<file path="src/rtl/brq_fetch_aligner_pkg.sv">
// Shared types and constants for the Buraq-mini fetch aligner.
package brq_fetch_pkg;

    typedef enum logic {IDLE, RUN} fetch_state_e;

    localparam logic [1:0] C_OPCODE_32 = 2'b11;
    localparam logic [2:0] PC_STEP_C   = 3'd2;
    localparam logic [2:0] PC_STEP_32  = 3'd4;

endpackage

</file>
<file path="src/rtl/brq_fetch_aligner_if.sv">
// ICCM read port and decode handshake of the fetch aligner, bundled with directional views.
interface brq_fetch_aligner_if #(
    parameter int DataWidth = 32,
    parameter int HalfWord  = 16,
    parameter int AddrWidth = 15
);
    logic                 fetch_en_i;
    logic [AddrWidth-1:0] iccm_addr_o;
    logic                 iccm_read_o;
    logic [HalfWord-1:0]  iccm_lsb_i;
    logic [HalfWord-1:0]  iccm_msb_i;
    logic                 redirect_i;
    logic [DataWidth-1:0] redirect_pc_i;
    logic [DataWidth-1:0] instr_o;
    logic [DataWidth-1:0] pc_o;
    logic                 instr_valid_o;
    logic                 instr_ready_i;
    logic                 is_compressed_o;
    logic                 illegal_o;

    // Fetch stage side
    modport master (
        input  fetch_en_i, iccm_lsb_i, iccm_msb_i, redirect_i, redirect_pc_i, instr_ready_i,
        output iccm_addr_o, iccm_read_o, instr_o, pc_o, instr_valid_o, is_compressed_o, illegal_o
    );

    // ICCM / decode / execute side
    modport slave (
        output fetch_en_i, iccm_lsb_i, iccm_msb_i, redirect_i, redirect_pc_i, instr_ready_i,
        input  iccm_addr_o, iccm_read_o, instr_o, pc_o, instr_valid_o, is_compressed_o, illegal_o
    );

endinterface

</file>
<file path="src/rtl/brq_instr_align.sv">
// Combinational RV32C/RV32I instruction assembly from two consecutive ICCM halfwords.
module brq_instr_align #(
    parameter int DataWidth = 32,
    parameter int HalfWord  = 16
) (
    input  logic [HalfWord-1:0]  lsb,
    input  logic [HalfWord-1:0]  msb,
    output logic [DataWidth-1:0] instr,
    output logic                 comp,
    output logic                 illegal,
    output logic [2:0]           step
);
    import brq_fetch_pkg::*;

    always_comb begin
        comp    = (lsb[1:0] != C_OPCODE_32);
        illegal = (lsb == '0);
        if (comp) begin
            instr = {{(DataWidth-HalfWord){1'b0}}, lsb};
            step  = PC_STEP_C;
        end else begin
            instr = {msb, lsb};
            step  = PC_STEP_32;
        end
    end

endmodule

</file>
<file path="src/rtl/brq_fetch_aligner.sv">
// Fetch stage: drives the ICCM halfword port, aligns 16/32-bit instructions, registers them for decode.
//  state | meaning
//  IDLE  | core disabled, no ICCM reads, held output may still drain
//  RUN   | fetching one instruction per accepted handshake
module brq_fetch_aligner #(
    parameter int                  DataWidth = 32,
    parameter int                  HalfWord  = 16,
    parameter int                  AddrWidth = 15,
    parameter logic [DataWidth-1:0] BootAddr = 32'h0000_0000
) (
    input  logic                brq_clk,
    input  logic                brq_rst,
    brq_fetch_aligner_if.master bus
);
    import brq_fetch_pkg::*;

    fetch_state_e         state, state_next;
    logic [DataWidth-1:0] pc;
    logic [DataWidth-1:0] instr_q;
    logic [DataWidth-1:0] pc_q;
    logic                 valid_q;
    logic                 comp_q;
    logic                 illegal_q;

    logic [DataWidth-1:0] align_instr;
    logic                 align_comp;
    logic                 align_illegal;
    logic [2:0]           align_step;
    logic                 fire;

    brq_instr_align #(
        .DataWidth (DataWidth),
        .HalfWord  (HalfWord)
    ) u_align (
        .lsb     (bus.iccm_lsb_i),
        .msb     (bus.iccm_msb_i),
        .instr   (align_instr),
        .comp    (align_comp),
        .illegal (align_illegal),
        .step    (align_step)
    );

    assign fire = (state == RUN) && !bus.redirect_i && (!valid_q || bus.instr_ready_i);

    always_ff @(posedge brq_clk or posedge brq_rst) begin
        if (brq_rst) begin
            state <= IDLE;
        end else begin
            state <= state_next;
        end
    end

    always_comb begin
        state_next = state;
        case (state)
            IDLE:    if (bus.fetch_en_i)  state_next = RUN;
            RUN:     if (!bus.fetch_en_i) state_next = IDLE;
            default: state_next = IDLE;
        endcase
    end

    // Redirect flushes the held instruction; a same-cycle valid&&ready transfer is still consumed by decode.
    always_ff @(posedge brq_clk or posedge brq_rst) begin
        if (brq_rst) begin
            pc        <= BootAddr;
            instr_q   <= '0;
            pc_q      <= '0;
            valid_q   <= 1'b0;
            comp_q    <= 1'b0;
            illegal_q <= 1'b0;
        end else if (bus.redirect_i) begin
            pc      <= {bus.redirect_pc_i[DataWidth-1:1], 1'b0};
            valid_q <= 1'b0;
        end else if (fire) begin
            instr_q   <= align_instr;
            pc_q      <= pc;
            comp_q    <= align_comp;
            illegal_q <= align_illegal;
            valid_q   <= 1'b1;
            pc        <= pc + {{(DataWidth-3){1'b0}}, align_step};
        end else if (valid_q && bus.instr_ready_i) begin
            valid_q <= 1'b0;
        end
    end

    // Upper pc bits travel with pc_o but never reach the ICCM index, so addresses wrap at the array edge.
    assign bus.iccm_addr_o     = pc[AddrWidth:1];
    assign bus.iccm_read_o     = (state == RUN);
    assign bus.instr_o         = instr_q;
    assign bus.pc_o            = pc_q;
    assign bus.instr_valid_o   = valid_q;
    assign bus.is_compressed_o = comp_q;
    assign bus.illegal_o       = illegal_q;

    logic unused_bits;
    assign unused_bits = ^{pc[DataWidth-1:AddrWidth+1], pc[0], bus.redirect_pc_i[0]};

endmodule
</file>
<file path="src/flat_wrapper.sv">
// flat-port wrapper written by rule: the top's interface ports become plain ports
module brq_fetch_aligner_flat import brq_fetch_pkg::*;
#(
    parameter int                  DataWidth = 32,
    parameter int                  HalfWord  = 16,
    parameter int                  AddrWidth = 15,
    parameter logic [DataWidth-1:0] BootAddr = 32'h0000_0000
)
  (brq_clk, brq_rst, bus_fetch_en_i, bus_iccm_lsb_i, bus_iccm_msb_i, bus_redirect_i, bus_redirect_pc_i, bus_instr_ready_i, bus_iccm_addr_o, bus_iccm_read_o, bus_instr_o, bus_pc_o, bus_instr_valid_o, bus_is_compressed_o, bus_illegal_o);
  brq_fetch_aligner_if #(.DataWidth(DataWidth), .HalfWord(HalfWord), .AddrWidth(AddrWidth)) bus_i ();
  input  logic brq_clk;
  input  logic brq_rst;
  input wire logic [$bits(bus_i.fetch_en_i)-1:0] bus_fetch_en_i;
  input wire logic [$bits(bus_i.iccm_lsb_i)-1:0] bus_iccm_lsb_i;
  input wire logic [$bits(bus_i.iccm_msb_i)-1:0] bus_iccm_msb_i;
  input wire logic [$bits(bus_i.redirect_i)-1:0] bus_redirect_i;
  input wire logic [$bits(bus_i.redirect_pc_i)-1:0] bus_redirect_pc_i;
  input wire logic [$bits(bus_i.instr_ready_i)-1:0] bus_instr_ready_i;
  output wire logic [$bits(bus_i.iccm_addr_o)-1:0] bus_iccm_addr_o;
  output wire logic [$bits(bus_i.iccm_read_o)-1:0] bus_iccm_read_o;
  output wire logic [$bits(bus_i.instr_o)-1:0] bus_instr_o;
  output wire logic [$bits(bus_i.pc_o)-1:0] bus_pc_o;
  output wire logic [$bits(bus_i.instr_valid_o)-1:0] bus_instr_valid_o;
  output wire logic [$bits(bus_i.is_compressed_o)-1:0] bus_is_compressed_o;
  output wire logic [$bits(bus_i.illegal_o)-1:0] bus_illegal_o;
  assign bus_i.fetch_en_i = bus_fetch_en_i;
  assign bus_i.iccm_lsb_i = bus_iccm_lsb_i;
  assign bus_i.iccm_msb_i = bus_iccm_msb_i;
  assign bus_i.redirect_i = bus_redirect_i;
  assign bus_i.redirect_pc_i = bus_redirect_pc_i;
  assign bus_i.instr_ready_i = bus_instr_ready_i;
  assign bus_iccm_addr_o = bus_i.iccm_addr_o;
  assign bus_iccm_read_o = bus_i.iccm_read_o;
  assign bus_instr_o = bus_i.instr_o;
  assign bus_pc_o = bus_i.pc_o;
  assign bus_instr_valid_o = bus_i.instr_valid_o;
  assign bus_is_compressed_o = bus_i.is_compressed_o;
  assign bus_illegal_o = bus_i.illegal_o;
  brq_fetch_aligner #(.DataWidth(DataWidth), .HalfWord(HalfWord), .AddrWidth(AddrWidth), .BootAddr(BootAddr)) u_core (.brq_clk(brq_clk), .brq_rst(brq_rst), .bus(bus_i));
endmodule
</file>
<file path="config.mk">
export PLATFORM = ihp-sg13g2
export DESIGN_NAME = brq_fetch_aligner_flat
export DESIGN_NICKNAME = d
export VERILOG_FILES = /design/src/rtl/brq_fetch_aligner_pkg.sv /design/src/rtl/brq_fetch_aligner_if.sv /design/src/rtl/brq_instr_align.sv /design/src/rtl/brq_fetch_aligner.sv /design/src/flat_wrapper.sv
export SDC_FILE = /design/constraint.sdc
export NUM_CORES = 1
export LEC_CHECK = 0
export ABC_AREA = 1
export ABC_CLOCK_PERIOD_IN_PS = 3200
export BUFFER_PORTS_ARGS = -buffer_cell sg13g2_buf_2
export CAP_MARGIN = 0
export CORE_UTILIZATION = 52
export CTS_CLUSTER_SIZE = 7
export DETAILED_ROUTE_END_ITERATION = 8
export HOLD_SLACK_MARGIN = 0.12
export PLACE_DENSITY = 0.89
export SLEW_MARGIN = 20
export SYNTH_ARGS = -nofsm -noshare
export SYNTH_HDL_FRONTEND = slang
export SYNTH_SLANG_ARGS = --single-unit
</file>
<file path="constraint.sdc">
create_clock -name brq_clk -period 3.2 [get_ports brq_clk]
set_input_delay 0.64 -clock brq_clk [delete_from_list [all_inputs] [get_ports brq_clk]]
set_output_delay 0.64 -clock brq_clk [all_outputs]
set_load 0.01 [all_outputs]
</file>
<file path="ihp-sg13g2_excerpts/config.mk">
# From ihp-sg13g2/config.mk (excerpt)
# A value set with ?= is a default, which the design's own settings replace.
export DONT_USE_CELLS += \
sg13g2_lgcp_1 \
sg13g2_sighold \
sg13g2_slgcp_1 \
sg13g2_dfrbp_2
export MIN_ROUTING_LAYER    ?= Metal2
export MAX_ROUTING_LAYER    ?= Metal5
</file>
<file path="ihp-sg13g2_excerpts/tech.lef">
# From ihp-sg13g2/lef/sg13g2_tech.lef (excerpt)
LAYER Metal1
  TYPE ROUTING ;
  DIRECTION HORIZONTAL ;
  PITCH 0.42 ;
  WIDTH 0.16 ;
END Metal1
LAYER Metal2
  TYPE ROUTING ;
  DIRECTION VERTICAL ;
  PITCH 0.48 ;
  WIDTH 0.20 ;
END Metal2
LAYER Metal3
  TYPE ROUTING ;
  DIRECTION HORIZONTAL ;
  PITCH 0.42 ;
  WIDTH 0.20 ;
END Metal3
LAYER Metal4
  TYPE ROUTING ;
  DIRECTION VERTICAL ;
  PITCH 0.48 ;
  WIDTH 0.20 ;
END Metal4
LAYER Metal5
  TYPE ROUTING ;
  DIRECTION HORIZONTAL ;
  PITCH 0.42 ;
  WIDTH 0.20 ;
END Metal5
# From ihp-sg13g2/lef/sg13g2_stdcell.lef (excerpt)
SITE CoreSite
  CLASS CORE ;
  SIZE 0.48 BY 3.78 ;
END CoreSite
</file>
<file path="ihp-sg13g2_excerpts/setRC.tcl">
# From ihp-sg13g2/setRC.tcl (excerpt)
# Resistance in kohm and capacitance in pF, per um of wire. Final timing uses extracted values instead.
set_layer_rc -layer Metal2 -resistance 2.53519E-03 -capacitance 1.69121E-04
set_layer_rc -layer Metal3 -resistance 1.54329E-03 -capacitance 1.82832E-04
set_layer_rc -layer Metal4 -resistance 6.31424E-04 -capacitance 1.66454E-04
set_layer_rc -layer Metal5 -resistance 6.84051E-04 -capacitance 8.57431E-05
set_wire_rc -signal -resistance 2.07259E-03 -capacitance 1.73072E-04
set_wire_rc -clock -resistance 2.48603E-03 -capacitance 1.44812E-04
</file>
<file path="ihp-sg13g2_excerpts/cells.lib">
/* Parts of the Liberty data used for synthesis and timing (excerpt, values as in the source). It
   holds, for a selection of cell families, the type with the most total area after synthesis (run
   1). Some cells of the worst setup path after layout (run 1) are included. Delay tables are given
   for some arcs of that path, cut to the rows and columns near its slews and loads. Everything else
   is left out. */
/* ihp-sg13g2/lib/sg13g2_stdcell_typ_1p20V_25C.lib */
library (sg13g2_stdcell_typ_1p20V_25C) {
  delay_model : table_lookup;
  capacitive_load_unit (1,pf);
  leakage_power_unit : "1pW";
  time_unit : "1ns";
  voltage_unit : "1V";
  nom_temperature : 25;
  nom_voltage : 1.2;
  operating_conditions (sg13g2_stdcell_typ_1p20V_25C) {
    process : 1;
    temperature : 25;
    voltage : 1.2;
  }
  lu_table_template (TIMING_DELAY_7x7ds1) {
    variable_1 : input_net_transition;
    variable_2 : total_output_net_capacitance;
  }
  cell (sg13g2_buf_2) {
    area : 9.072;
    pin (X) {
      direction : "output";
      function : "A";
      timing () {
        related_pin : "A";
        timing_sense : positive_unate;
        timing_type : combinational;
        cell_rise (TIMING_DELAY_7x7ds1) {
          index_1 ("0.0186, 0.0966");
          index_2 ("0.001, 0.0468");
          values ( \
            "0.0560683, 0.126202", \
            "0.0935084, 0.164723" \
          );
        }
      }
    }
    pin (A) {
      direction : "input";
      capacitance : 0.00261926;
    }
  }
  cell (sg13g2_dfrbpq_1) {
    area : 48.9888;
    cell_leakage_power : 510.516;
    pin (Q) {
      direction : "output";
      function : "IQ";
    }
    pin (CLK) {
      direction : "input";
      capacitance : 0.00276968;
    }
    pin (D) {
      direction : "input";
      capacitance : 0.00141962;
    }
    pin (RESET_B) {
      direction : "input";
      capacitance : 0.00508666;
    }
    ff (IQ,IQN) {
      clear : "RESET_B'";
      clocked_on : "CLK";
      next_state : "D";
    }
  }
  cell (sg13g2_inv_1) {
    area : 5.4432;
    cell_leakage_power : 63.0032;
    pin (Y) {
      direction : "output";
      function : "!(A)";
    }
    pin (A) {
      direction : "input";
      capacitance : 0.00286745;
    }
  }
  cell (sg13g2_nand2_1) {
    area : 7.2576;
    cell_leakage_power : 81.2456;
    pin (Y) {
      direction : "output";
      function : "!(A*B)";
      timing () {
        related_pin : "A";
        timing_sense : negative_unate;
        timing_type : combinational;
        cell_rise (TIMING_DELAY_7x7ds1) {
          index_1 ("0.0186, 0.0966");
          index_2 ("0.001, 0.0234");
          values ( \
            "0.022718, 0.0868603", \
            "0.0437056, 0.129513" \
          );
        }
      }
    }
    pin (A) {
      direction : "input";
      capacitance : 0.00288593;
    }
    pin (B) {
      direction : "input";
      capacitance : 0.00297812;
    }
  }
  cell (sg13g2_nand2_2) {
    area : 10.8864;
    pin (Y) {
      direction : "output";
      function : "!(A*B)";
      timing () {
        related_pin : "A";
        timing_sense : negative_unate;
        timing_type : combinational;
        cell_rise (TIMING_DELAY_7x7ds1) {
          index_1 ("0.0186, 0.0966, 0.174, 0.3294");
          index_2 ("0.001, 0.0468");
          values ( \
            "0.0204448, 0.0866931", \
            "0.0389719, 0.129352", \
            "0.0479238, 0.162963", \
            "0.0586559, 0.215349" \
          );
        }
        cell_fall (TIMING_DELAY_7x7ds1) {
          index_1 ("0.0186, 0.0966");
          index_2 ("0.001, 0.0468");
          values ( \
            "0.027759, 0.128487", \
            "0.0486642, 0.169885" \
          );
        }
      }
      timing () {
        related_pin : "B";
        timing_sense : negative_unate;
        timing_type : combinational;
        cell_fall (TIMING_DELAY_7x7ds1) {
          index_1 ("0.0186, 0.0966");
          index_2 ("0.001, 0.0468, 0.078");
          values ( \
            "0.0335398, 0.133185, 0.199677", \
            "0.0573555, 0.170153, 0.237361" \
          );
        }
      }
    }
    pin (A) {
      direction : "input";
      capacitance : 0.00559162;
    }
    pin (B) {
      direction : "input";
      capacitance : 0.00571313;
    }
  }
  cell (sg13g2_nand4_1) {
    area : 10.8864;
    pin (Y) {
      direction : "output";
      function : "!(A*B*C*D)";
      timing () {
        related_pin : "A";
        timing_sense : negative_unate;
        timing_type : combinational;
        cell_fall (TIMING_DELAY_7x7ds1) {
          index_1 ("0.0186, 0.0966, 0.174, 0.3294");
          index_2 ("0.001, 0.0234");
          values ( \
            "0.0571422, 0.23621", \
            "0.0832838, 0.269501", \
            "0.101703, 0.302745", \
            "0.128065, 0.362824" \
          );
        }
      }
    }
    pin (A) {
      direction : "input";
      capacitance : 0.00287103;
    }
    pin (B) {
      direction : "input";
      capacitance : 0.00301034;
    }
    pin (C) {
      direction : "input";
      capacitance : 0.00302907;
    }
    pin (D) {
      direction : "input";
      capacitance : 0.00299934;
    }
  }
  cell (sg13g2_nor3_2) {
    area : 16.3296;
    pin (Y) {
      direction : "output";
      function : "!(A+B+C)";
      timing () {
        related_pin : "C";
        timing_sense : negative_unate;
        timing_type : combinational;
        cell_rise (TIMING_DELAY_7x7ds1) {
          index_1 ("0.0186, 0.0966, 0.174, 0.3294");
          index_2 ("0.001, 0.0468");
          values ( \
            "0.0462979, 0.253526", \
            "0.0695274, 0.282839", \
            "0.0837911, 0.313448", \
            "0.103388, 0.372808" \
          );
        }
      }
    }
    pin (A) {
      direction : "input";
      capacitance : 0.00575969;
    }
    pin (B) {
      direction : "input";
      capacitance : 0.0057518;
    }
    pin (C) {
      direction : "input";
      capacitance : 0.00557185;
    }
  }
  cell (sg13g2_o21ai_1) {
    area : 9.072;
    cell_leakage_power : 126.64;
    pin (Y) {
      direction : "output";
      function : "!((A1+A2)*B1)";
    }
    pin (A1) {
      direction : "input";
      capacitance : 0.00337155;
    }
    pin (A2) {
      direction : "input";
      capacitance : 0.0033406;
    }
    pin (B1) {
      direction : "input";
      capacitance : 0.00320963;
    }
  }
}
</file>
Word-level counts from Yosys, hierarchy flattened
Cells that the tools add are included.
- register bits: 100
- input bits: 69
- output and inout port bits: 83
- logic and storage cells: 28
- $add $sub $neg: 1
- equal/unequal tests: 1
- muxes and demuxes: 8
- bitwise logic cells: 1
- reduce and logical (&&, ||, !) cells: 10
- operators with widths (kind ; count):
    2-to-1 mux 32 bit ; 3
    adder 32 x 3 -> 32 bit ; 1
    logical NOT 16 bit ; 1
    2-to-1 mux 1 bit ; 4
    logical AND 1 bit ; 3
    2-to-1 mux 3 bit ; 1
    nonzero test 3 bit ; 1
    logical NOT 1 bit ; 2
    != test 2 bit (second input constant) ; 1
    AND reduction 2 bit ; 1
    nonzero test 2 bit ; 1
    logical OR 1 bit ; 1
    NOT 1 bit ; 1

Longest topological paths before layout
Gate-level depths: netlist (run 1).
- depth after elaboration: 5
- gate-level depth with buffers: 15
- depth with buffers taken out: 15

Modules after synthesis
Synthesis (run 1) repeated with hierarchy kept, for this count alone.
- cells, all modules: 486
- area total of the unflattened synthesis: 8575.8 sq um
- by module, submodules not included (module ; instances ; cells each ; area each (sq um) ; seq. area each (sq um)):
    brq_fetch_aligner ; 1 ; 423 ; 8055.1 ; 4898.9
    brq_instr_align ; 1 ; 63 ; 520.7 ; 0.0

Worst setup path before layout (run 1)
OpenSTA, ideal clock, no wires.
- path kind: input -> register
- start point: in bus_iccm_lsb_i[1]
- end point: reg u_core.pc[30]
- library setup time: 0.119 ns
- arrival: 2.492 ns
- required time: 3.081 ns
- path slack: 0.589 ns
- stages on the path: 15
- path buffers: 0
- cell sequence: nand2_2 -> nand2_2 -> nand4_1 -> nor3_2 -> nand4_1 -> nor3_2 -> nand4_1 -> nor3_2 -> nand4_1 -> nor3_2 -> nand4_1 -> nand2_2 -> nand2_2 -> nand2_1 -> nand2_2
- word-level cells in the longest chain between the ends: 5
- RTL lines (element ; RTL line ; RTL):
    start, declared ; flat_wrapper.sv:14 ; input wire logic [$bits(bus_i.iccm_lsb_i)-1:0] bus_iccm_lsb_i;
    != test 2 bit ; brq_instr_align.sv:16 ; comp = (lsb[1:0] != C_OPCODE_32);
    2-to-1 mux 3 bit ; brq_instr_align.sv:18 ; if (comp) begin
    adder 32 x 3 -> 32 bit ; brq_fetch_aligner.sv:80 ; pc <= pc + {{(DataWidth-3){1'b0}}, align_step};
    2-to-1 mux 32 bit ; brq_fetch_aligner.sv:74 ; end else if (fire) begin
    2-to-1 mux 32 bit ; brq_fetch_aligner.sv:71 ; end else if (bus.redirect_i) begin
    end signal, assigned ; brq_fetch_aligner.sv:65 ; pc <= BootAddr;
    end signal, assigned ; brq_fetch_aligner.sv:72 ; pc <= {bus.redirect_pc_i[DataWidth-1:1], 1'b0};
    end signal, assigned ; brq_fetch_aligner.sv:80 ;
    end, declared ; brq_fetch_aligner.sv:18 ; logic [DataWidth-1:0] pc;
Every way passes these cells. The select of a mux whose other input is x is not followed.
A chain may end at the register's enable or synchronous reset.

Worst setup path after layout (run 1)
Same ends and word-level chain as after synthesis.

Cells and area after synthesis (run 1), for the excerpt's cell types
- instances and area (library cell ; count ; total area (sq um)):
    dfrbpq_1 ; 98 ; 4800.9
    nand2_1 ; 104 ; 754.8
    o21ai_1 ; 63 ; 571.5
    inv_1 ; 60 ; 326.6
    nor3_2 ; 5 ; 81.6
    nand4_1 ; 6 ; 65.3
    nand2_2 ; 5 ; 54.4
    other types (15) ; 144 ; 1459.8
    total ; 485 ; 8115.0

Cell delays on the worst setup path of the routed design (run 1)
Extracted parasitics: loads include the wires, and delays are computed at the effective capacitance, not at the whole load.
- path kind: input -> register
- arrival at the input port: 0.6400 ns
- arcs (library cell ; arc ; edges ; wire delay to the input (ns) ; slew at the input (ns) ; fanout ; load capacitance (pF) ; arc delay (ns) ; output arrival (ns)):
    buf_2 ; A -> X ; rise -> rise ; 0.0001 ; 0.0002 ; 2 ; 0.0121 ; 0.0641 ; 0.7042
    nand2_2 ; B -> Y ; rise -> fall ; 0.0001 ; 0.0346 ; 1 ; 0.0108 ; 0.0603 ; 0.7646
    nand2_2 ; A -> Y ; fall -> rise ; 0.0002 ; 0.0446 ; 4 ; 0.0204 ; 0.0580 ; 0.8228
    nand4_1 ; A -> Y ; rise -> fall ; 0.0003 ; 0.0537 ; 2 ; 0.0095 ; 0.1379 ; 0.9609
    nor3_2 ; C -> Y ; fall -> rise ; 0.0001 ; 0.1426 ; 3 ; 0.0139 ; 0.1409 ; 1.1019
    nand4_1 ; A -> Y ; rise -> fall ; 0.0001 ; 0.1328 ; 4 ; 0.0178 ; 0.2368 ; 1.3388
    nor3_2 ; C -> Y ; fall -> rise ; 0.0003 ; 0.2304 ; 4 ; 0.0190 ; 0.1869 ; 1.5259
    nand4_1 ; A -> Y ; rise -> fall ; 0.0004 ; 0.1732 ; 4 ; 0.0182 ; 0.2560 ; 1.7823
    nor3_2 ; C -> Y ; fall -> rise ; 0.0002 ; 0.2403 ; 5 ; 0.0192 ; 0.1898 ; 1.9722
    nand4_1 ; A -> Y ; rise -> fall ; 0.0002 ; 0.1752 ; 4 ; 0.0233 ; 0.3019 ; 2.2744
    nor3_2 ; C -> Y ; fall -> rise ; 0.0002 ; 0.2864 ; 5 ; 0.0250 ; 0.2332 ; 2.5077
    nand4_1 ; A -> Y ; rise -> fall ; 0.0004 ; 0.2169 ; 3 ; 0.0155 ; 0.2446 ; 2.7528
    nand2_2 ; A -> Y ; fall -> rise ; 0.0001 ; 0.2197 ; 2 ; 0.0107 ; 0.0780 ; 2.8310
    nand2_2 ; A -> Y ; rise -> fall ; 0.0001 ; 0.0637 ; 2 ; 0.0090 ; 0.0595 ; 2.8906
    nand2_1 ; A -> Y ; fall -> rise ; 0.0001 ; 0.0452 ; 1 ; 0.0063 ; 0.0467 ; 2.9374
    nand2_2 ; A -> Y ; rise -> fall ; 0.0000 ; 0.0475 ; 1 ; 0.0035 ; 0.0415 ; 2.9790
- arrival: 2.9790 ns
- required time: 3.4202 ns
- path slack: 0.4412 ns

==> results of run 1 <==
==> flip-flops by register name, summed over array words and instances (netlist names) <==
signal and count:
u_core.bus.pc_o 31, u_core.bus.instr_valid_o 1, u_core.bus.illegal_o 1, u_core.bus.instr_o 32, u_core.bus.iccm_read_o 1, u_core.bus.is_compressed_o 1, u_core.pc 31
==> power by group through the flow <==
stage	sequential [mW]	combinational, mW	clock (mW)
6_report	1.93	0.372	0.701
5_1_grt	1.94	0.412	0.756
4_1_cts	1.93	0.379	0.709
3_5_place_dp	1.94	0.377	0
3_3_place_gp	1.93	0.364	0
2_1_floorplan	1.95	0.166	0
==> final cells by class <==
class                   count  area (um^2)  share of cell area
clock inverters            14         76.2             0.00762
multi-input cells         288         2700               0.270
repair buffers            195         1690               0.169
clock buffers              17          392              0.0392
flip-flops and latches     98         4800               0.480
inverters                  61          337              0.0337
tie cells                   1         7.26            0.000726
==> critical path, delay by kind of cell <==
kind | cells | cell delay (ns)
and+or+nand+nor | 15 | 2.28
buffers and inverters | 1 | 0.06
==> routing by layer <==
| layer | track usage | up-vias | part of all wire |
|---|---|---|---|
| Metal5 | 0 | - | 0 |
| Metal4 | 0.00124 | 0 | 0.031 |
| Metal3 | 0.143 | 110 | 0.43 |
| Metal2 | 0.237 | 1776 | 0.54 |
| Metal1 | - | 2021 | - |
==> worst max path at each step <==
| stage | from | endpoint | slack [ns] |
|---|---|---|---|
| after floorplan | bus_iccm_lsb_i[1] | u_core.pc[30] | 0.59 |
| after global placement | bus_iccm_lsb_i[1] | u_core.pc[30] | 0.25 |
| after detailed placement | bus_iccm_lsb_i[1] | u_core.pc[30] | 0.13 |
| after CTS | bus_iccm_lsb_i[1] | u_core.pc[30] | 0.49 |
| after global routing | bus_iccm_lsb_i[1] | u_core.pc[30] | 0.19 |
| final | bus_iccm_lsb_i[1] | u_core.pc[30] | 0.44 |
==> kinds of logic (layout without fill, tap and decap cells) <==
logic type,after synthesis,in the layout,synth area share
buf+inv,98,287,0.0747
xor+xnor,7,7,0.0125
other cells,1,1,0.000894
simple gates,173,173,0.176
mux,16,16,0.0358
flops,98,98,0.592
compound gates,92,92,0.108
==> stage by stage <==
| stage | hold WS [ns] | area [um^2] | util |
|---|---|---|---|
| floorplan | 0.292 | 8120 | - |
| global placement | 0.277 | 9530 | 0.634 |
| detailed placement | 0.281 | 9530 | 0.634 |
| CTS | 0.293 | 10000 | 0.665 |
| global route | 0.304 | 10000 | 0.665 |
| finish | 0.291 | 10000 | 0.665 |
==> cells in the final DEF, fill, tap and decap left out, types with 3 or more instances in the layout <==
cell and count:
buf_2 149, nand2_1 104, dfrbpq_1 98, inv_1 74, o21ai_1 63, buf_1 46, nand3_1 28, a22oi_1 22
mux2_1 16, buf_8 16, nor2_1 12, xnor2_1 7, a21oi_1 6, nand4_1 6, nand2_2 5, nor3_2 5
nor3_1 3, nor2b_1 3, nor4_1 3, nand3b_1 3
==> results.toml, run 1 <==
[drt]
routedWlPerCell_um = 26.0
via_per_inst = 5.80
routed_wl_mm = 17.5
wl_metal4_um = 543
ant_nets = 0
drcViolationCount = 0
wl_metal2_mm = 9.37
dr.pass1.iters = 4
drt_iter0_drc = 216
dr_total_vias = 3907
wl_metal3_mm = 7.59

[pwr]
power.density_nw_per_um2 = 300
p_int_mw = 2.41
power.leakage_nw = 376
power_frac_seq = 0.642
ir_worst_vdd_mv = 4.24
p_sw_uw = 584
clkPwrFrac = 0.234
p_sw_frac = 0.195
power_frac_comb = 0.124
total_power_mw = 3.00

[sta]
min_period_ns = 2.76
setup_viol = 0
final.setup.tns_ns = 0
slew_headroom = 0.878
drv_fanout = 1
skew_ns = 0.00425
period_share = 0.862
fmax_mhz = 362
tightest_slew_ns = 0.305
slew_viol_final = 0
rsz0062_at_grt = "no"
setup_ws_ns = 0.441
hold_viol = 0

[hold_path]
min_from = "u_core.bus.instr_o[12]"
hold_path_end = "u_core.bus.instr_o[12]"
hold_depth = 2
hp-class = "reg -> reg"

[floorplan]
io_pins = 152
rows = 32
die_h_um = 160
dieArea_um2 = 25600
dieWidth_um = 160
n_tap_cell = 0
start_util = 0.540
core_area_um2 = 15000

[clocking]
clk_latency_ns = 0.33
hold_buffers = 0
cts_max_level = 4
clk_pin_slew_ns = 0.04
cts_resized = 0
clkSinkCount = 98
cts_tree = "done"
clk_path_buf_depth = 2
cts_buffers = 17
cts_setup_buffers = 0
cts-root-buf = "buf_4"

[synth]
synth_top_flop_cell = "dfrbpq_1"
synth_commonest_cells = "104 x nand2_1, 98 x dfrbpq_1, 63 x o21ai_1"
netlist_area_um2 = 8120
ys_seq_area_frac = 0.592
synth.most_common_cell = "nand2_1"
synth.avg_cell_area_um2 = 16.7
synth_cell_types = 22
netlist.top_cell.by_area = "dfrbpq_1"
netlist.area_leader.share = 0.592
yosysWarnings = 1
ys_seq_elements = 98
synth_area_leaders = "dfrbpq_1 59%, nand2_1 9.3%, o21ai_1 7.0%, inv_1 4.0%, mux2_1 3.6%"
netlist_instances = 485
syn_nets = 554

[cells_and_area]
antenna_cells = 0
final_cells = 674
nets = 731
drive_gt1_frac = 0.263
synthToLayoutAreaGrowth_pct = 23.2
n_fill_cell = 750

[critical_path]
rr_worst_depth = 15
end_kind = "flip-flop"
critical_path_class = "in -> reg"
cpPeakStageDelay_ns = 0.30
reg2reg_slack_ns = 0.61
r2r_start = "u_core.pc[1]"
arrival_ns = 2.98
worstPathRequired_ns = 3.42
start_kind = "input port"
critPathSlowestCell = "nand4_1"
path_max_fanout = 5
crit_chain = "buf_2 -> nand2_2 -> nand2_2 -> nand4_1 -> nor3_2 -> nand4_1 -> nor3_2 -> nand4_1 -> nor3_2 -> nand4_1 -> nor3_2 -> nand4_1 -> nand2_2 -> nand2_2 -> nand2_1 -> nand2_2"
reg2reg_to = "u_core.pc[30]"

[global_route]
globalRouteTotalUtil = 0.0926
grt_pass1_wl_mm = 27.2
grt_pass1_vias = 4013
grt_max_degree = 17
antenna_found_initial = 0
grt_overflow = 0

[placement]
gp_congestion = 0.566
io_buffers = 149
hpwl_mm = 14.3
pre_cts_slack_ns = 0.134
dp_cells = 643

[status]
status = "complete, but fails checks"
violations = "max-fanout violations"

[job]
drv_cap = 0
Power figures use the tool's default switching activity.
==> inputs of run 2 (changes only) <==
--- a/config.mk
+++ b/config.mk
@@ -9,11 +9,11 @@
 export ABC_CLOCK_PERIOD_IN_PS = 3200
 export BUFFER_PORTS_ARGS = -buffer_cell sg13g2_buf_2
 export CAP_MARGIN = 0
-export CORE_UTILIZATION = 52
+export CORE_UTILIZATION = 45
 export CTS_CLUSTER_SIZE = 7
 export DETAILED_ROUTE_END_ITERATION = 8
 export HOLD_SLACK_MARGIN = 0.12
-export PLACE_DENSITY = 0.89
+export PLACE_DENSITY = 0.79
 export SLEW_MARGIN = 20
 export SYNTH_ARGS = -nofsm -noshare
 export SYNTH_HDL_FRONTEND = slang
==> run 2 against run 1 <==
Net effect:
- clock power hardly changed
- final area hardly changed
- die area is 12% higher
- wire length is 1.1% lower
- critical endpoint is now u_core.pc[31]
- register-to-register slack hardly changed
- worst hold slack hardly changed
- the flow still finishes with violations (max-fanout violations)
- power is 0.13% lower
- combinational power hardly changed
- first-iteration DRC count is 19% lower
- global-route usage is 1.1 points lower
- highest routed layer unchanged
==> results.toml, run 2 (synthesis gave the netlist of run 1 again) <==
[pwr]
ir_worst_vdd_mv = 4.31
power.density_nw_per_um2 = 299
power.leakage_nw = 539

[floorplan]
dieArea_um2 = 28700
die_h_um = 169
rows = 35
start_util = 0.458
n_tap_cell = 0
io_pins = 152
dieWidth_um = 169
core_area_um2 = 17700

[critical_path]
start_kind = "input port"
reg2reg_slack_ns = 0.61
worstPathRequired_ns = 3.41
end_kind = "flip-flop"
critical_path_class = "in -> reg"
arrival_ns = 2.96
r2r_start = "u_core.pc[1]"
rr_worst_depth = 15
path_max_fanout = 5
reg2reg_to = "u_core.pc[31]"

[drt]
drcViolationCount = 0
drt_iter0_drc = 176
routed_wl_mm = 17.3
ant_nets = 0
via_per_inst = 5.66
dr.pass1.iters = 4
dr_total_vias = 3818
routedWlPerCell_um = 25.7

[global_route]
globalRouteTotalUtil = 0.0811
grt_pass1_vias = 3959
grt_pass1_wl_mm = 26.5
antenna_found_initial = 0
grt_max_degree = 17
grt_overflow = 0

[sta]
drv_fanout = 1
skew_ns = 0.00953
fmax_mhz = 363
min_period_ns = 2.75
period_share = 0.860
tightest_slew_ns = 0.278
rsz0062_at_grt = "no"
slew_viol_final = 0
final.setup.tns_ns = 0
setup_viol = 0
hold_viol = 0
slew_headroom = 0.889

[cells_and_area]
stdcell_area_um2 = 10000
post-route-util = 0.565
n_fill_cell = 976
final_cell_mix = "151 x buf_2, 104 x nand2_1, 98 x dfrbpq_1"
synthToLayoutAreaGrowth_pct = 23.3
drive_gt1_frac = 0.266
final_common_cell = "buf_2"
largest_reg_flops = 32
nets = 731
antenna_cells = 0

[placement]
placed_area_um2 = 9540
io_buffers = 149
hpwl_mm = 13.9
gp_congestion = 0.507

[clocking]
cts_resized = 0
clk_path_buf_depth = 2
cts-root-buf = "buf_4"
cts_tree = "done"
cts_setup_buffers = 0
clk_pin_slew_ns = 0.04
clk_latency_ns = 0.34
hold_buffers = 0
cts_buffers = 17
cts_max_level = 4
clkSinkCount = 98

[hold_path]
hold_path_end = "u_core.bus.pc_o[16]"
hp-class = "reg -> reg"
hold_depth = 2
min_from = "u_core.bus.pc_o[16]"

[status]
violations = "max-fanout violations"
status = "complete, but fails checks"

[job]
drv_cap = 0
[run 2: changes by cell type in the layout (fill, tap and decap cells not counted)]
cell	before	now
buf_2	149	151
buf_1	46	44
[run 2: stage by stage]
stage	setup slack, ns	instances	total power, mW	hold WS [ns]
global placement	0.236	643	2.30	0.278
finish	0.448	674	3.00	0.291
CTS	0.463	674	3.02	0.294
floorplan	0.589	485	2.12	0.292
global route	0.167	674	3.12	0.307
detailed placement	0.112	643	2.31	0.282
[run 2: layout make-up]
class | count | area [um^2] | area share
repair buffers | 195 | 1690 | 0.169
tie cells | 1 | 7.26 | 0.000725
clock buffers | 17 | 392 | 0.0392
clock inverters | 14 | 76.2 | 0.00762
multi-input cells | 288 | 2700 | 0.270
flip-flops and latches | 98 | 4800 | 0.480
inverters | 61 | 337 | 0.0337
[run 2: worst max-delay path, cell delays in order]
cell,delay (ns)
buf_2,0.06
nand2_2,0.06
nand2_2,0.05
nand4_1,0.14
nor3_2,0.14
nand4_1,0.25
nor3_2,0.18
nand4_1,0.27
nor3_2,0.19
nand3_1,0.20
nor3_2,0.15
nand3_1,0.23
nor3_1,0.17
nand2_1,0.10
nand2_1,0.05
nand3_1,0.06
[run 2: report_power, final]
group / switching (mW) / internal (mW)
Combinational: 0.200 / 0.172
Clock: 0.309 / 0.390
Sequential: 0.0706 / 1.85
[run 2: worst max-delay path by stage]
stage                           start  depth (start not counted)             to
floorplan           bus_iccm_lsb_i[1]                         15  u_core.pc[30]
global placement    bus_iccm_lsb_i[1]                         16  u_core.pc[30]
detailed placement  bus_iccm_lsb_i[1]                         16  u_core.pc[31]
CTS                 bus_iccm_lsb_i[1]                         16  u_core.pc[31]
global route        bus_iccm_lsb_i[1]                         16  u_core.pc[31]
finish              bus_iccm_lsb_i[1]                         16  u_core.pc[31]
[run 2: routing by layer]
| metal | track usage | routed length, um | up-vias |
|---|---|---|---|
| Metal1 | - | - | 2018 |
| Metal2 | 0.203 | 9430 | 1762 |
| Metal4 | 0 | 170 | 0 |
| Metal5 | 0 | 0 | - |
| Metal3 | 0.129 | 7700 | 38 |
==> inputs of run 3 (changes only) <==
--- a/config.mk
+++ b/config.mk
@@ -9,11 +9,13 @@
 export ABC_CLOCK_PERIOD_IN_PS = 3200
 export BUFFER_PORTS_ARGS = -buffer_cell sg13g2_buf_2
 export CAP_MARGIN = 0
+export CORE_MARGIN = 35
 export CORE_UTILIZATION = 45
 export CTS_CLUSTER_SIZE = 7
 export DETAILED_ROUTE_END_ITERATION = 8
 export HOLD_SLACK_MARGIN = 0.12
-export PLACE_DENSITY = 0.79
+export PLACE_DENSITY = 0.82
+export REMOVE_ABC_BUFFERS = 1
 export SLEW_MARGIN = 20
 export SYNTH_ARGS = -nofsm -noshare
 export SYNTH_HDL_FRONTEND = slang
==> run 3 against run 2 <==
Net effect:
- the flow still finishes with violations (max-fanout violations)
- via count is 1.8% higher
- die area is 46% higher
- maximum frequency hardly changed
- worst setup slack hardly changed
- worst hold slack worse by 0.0023 ns
- combinational power is 4% higher
- wire length is 19% higher
- clock skew is 0.0056 ns lower
- critical path depth stayed put
- critical endpoint is now u_core.pc[30]
==> results.toml, run 3 (synthesis gave the netlist of run 1 again) <==
[status]
status = "complete, but fails checks"
violations = "max-fanout violations"

[cells_and_area]
final_cell_mix = "150 x buf_2, 104 x nand2_1, 98 x dfrbpq_1"
multi_input_area_um2 = 2700
antenna_cells = 0
post-route-util = 0.580
synthToLayoutAreaGrowth_pct = 23.1
final_common_cell = "buf_2"
drive_gt1_frac = 0.265
n_fill_cell = 924
final_cells = 672
register_area_um2 = 4800
largest_reg_flops = 32
nets = 729

[clocking]
cts_tree = "done"
hold_buffers = 0
cts_resized = 0
clk_pin_slew_ns = 0.04
cts-root-buf = "buf_4"
cts_buffers = 17
clk_path_buf_depth = 2
cts_max_level = 4
cts_setup_buffers = 0
clk_latency_ns = 0.33
clkSinkCount = 98

[pwr]
p_sw_frac = 0.200
power.density_nw_per_um2 = 302
p_sw_uw = 602
power_frac_seq = 0.637
total_power_mw = 3.02
power_frac_comb = 0.128
clkPwrFrac = 0.234
power.leakage_nw = 512
ir_worst_vdd_mv = 3.10
p_int_mw = 2.41

[sta]
hold_viol = 0
min_period_ns = 2.75
whs_ns = 0.289
skew_ns = 0.00393
slew_viol_final = 0
rsz0062_at_grt = "no"
setup_ws_ns = 0.449
slew_headroom = 0.886
tightest_slew_ns = 0.287
drv_fanout = 1
setup_viol = 0
fmax_mhz = 363
period_share = 0.860

[placement]
dp_cells = 641
hpwl_mm = 17.0
gp_congestion = 0.584
pre_cts_slack_ns = 0.0910
io_buffers = 149

[critical_path]
r2r_start = "u_core.pc[1]"
startpoint = "bus_iccm_lsb_i[1]"
worstPathRequired_ns = 3.42
start_kind = "input port"
path_max_fanout = 5
arrival_ns = 2.97
critPathSlowestCell = "nand4_1"
cpPeakStageDelay_ns = 0.30
critical_path_class = "in -> reg"
end_kind = "flip-flop"
cp_num_buf_inv = 1
crit_chain = "buf_2 -> nand2_2 -> nand2_2 -> nand4_1 -> nor3_2 -> nand4_1 -> nor3_2 -> nand4_1 -> nor3_2 -> nand4_1 -> nor3_2 -> nand4_1 -> nand2_2 -> nand2_2 -> nand2_1 -> nand2_2"
cp_top_family = "simple AND/OR/NAND/NOR gates"

[global_route]
globalRouteTotalUtil = 0.0649
grt_max_degree = 17
grt_overflow = 0
grt_pass1_wl_mm = 30.4
grt_pass1_vias = 4078
antenna_found_initial = 0

[drt]
routed_wl_mm = 20.6
drt_iter0_drc = 204
routedWlPerCell_um = 30.7
dr_total_vias = 3886
drcViolationCount = 0
via_per_inst = 5.78
ant_nets = 0
dr.pass1.iters = 4

[floorplan]
dieArea_um2 = 41700
io_pins = 152
die_h_um = 204
n_tap_cell = 0
rows = 34
core_area_um2 = 17200
start_util = 0.472
dieWidth_um = 204

[hold_path]
hp-class = "reg -> reg"
min_from = "u_core.bus.pc_o[20]"

[job]
drv_cap = 0
run 3: cell type report:
cell class	count	share of cell area
clock buffer	17	0.0392
multi-input combinational	288	0.270
timing repair buffer	193	0.167
inverter	61	0.0338
clock inverter	14	0.00763
tie	1	0.000727
sequential	98	0.481
run 3: worst paths after layout:
| check | cells past startpoint | slack (ns) | to |
|---|---|---|---|
| worst max-delay path | 16 | 0.45 | u_core.pc[30] |
| worst min-delay path | 2 | 0.29 | u_core.bus.pc_o[20] |
| worst max register to register | 15 | 0.64 | u_core.pc[30] |
| worst min register to register | 2 | 0.29 | u_core.bus.pc_o[20] |
| max in group asynchronous | 5 | 1.84 | u_core.pc[7] |
| min in group asynchronous | 2 | 0.57 | u_core.bus.instr_o[17] |
run 3: per-stage QoR:
| step | TNS (ns) | area (um^2) |
|---|---|---|
| final | 0 | 9990 |
| after floorplan | -11.56 | 7850 |
| after CTS | 0 | 9990 |
| after global placement | 0 | 9520 |
| after global routing | 0 | 9990 |
| after detailed placement | 0 | 9520 |
run 3: power groups by stage:
stage	Combinational (mW)	Clock, mW	Sequential, mW
2_1_floorplan	0.152	0	1.96
3_3_place_gp	0.385	0	1.93
4_1_cts	0.396	0.722	1.92
5_1_grt	0.430	0.763	1.93
3_5_place_dp	0.393	0	1.94
6_report	0.387	0.707	1.92
run 3: worst min-delay path, stage by stage (launching register included):
cell and delay [ns]:
dfrbpq_1 0.18, nand2_1 0.04, o21ai_1 0.04
run 3: metal layers:
| layer | GRT usage | routed length (um) |
|---|---|---|
| Metal4 | 0.000620 | 241 |
| Metal3 | 0.113 | 10300 |
| Metal2 | 0.149 | 10100 |
| Metal5 | 0 | 0 |
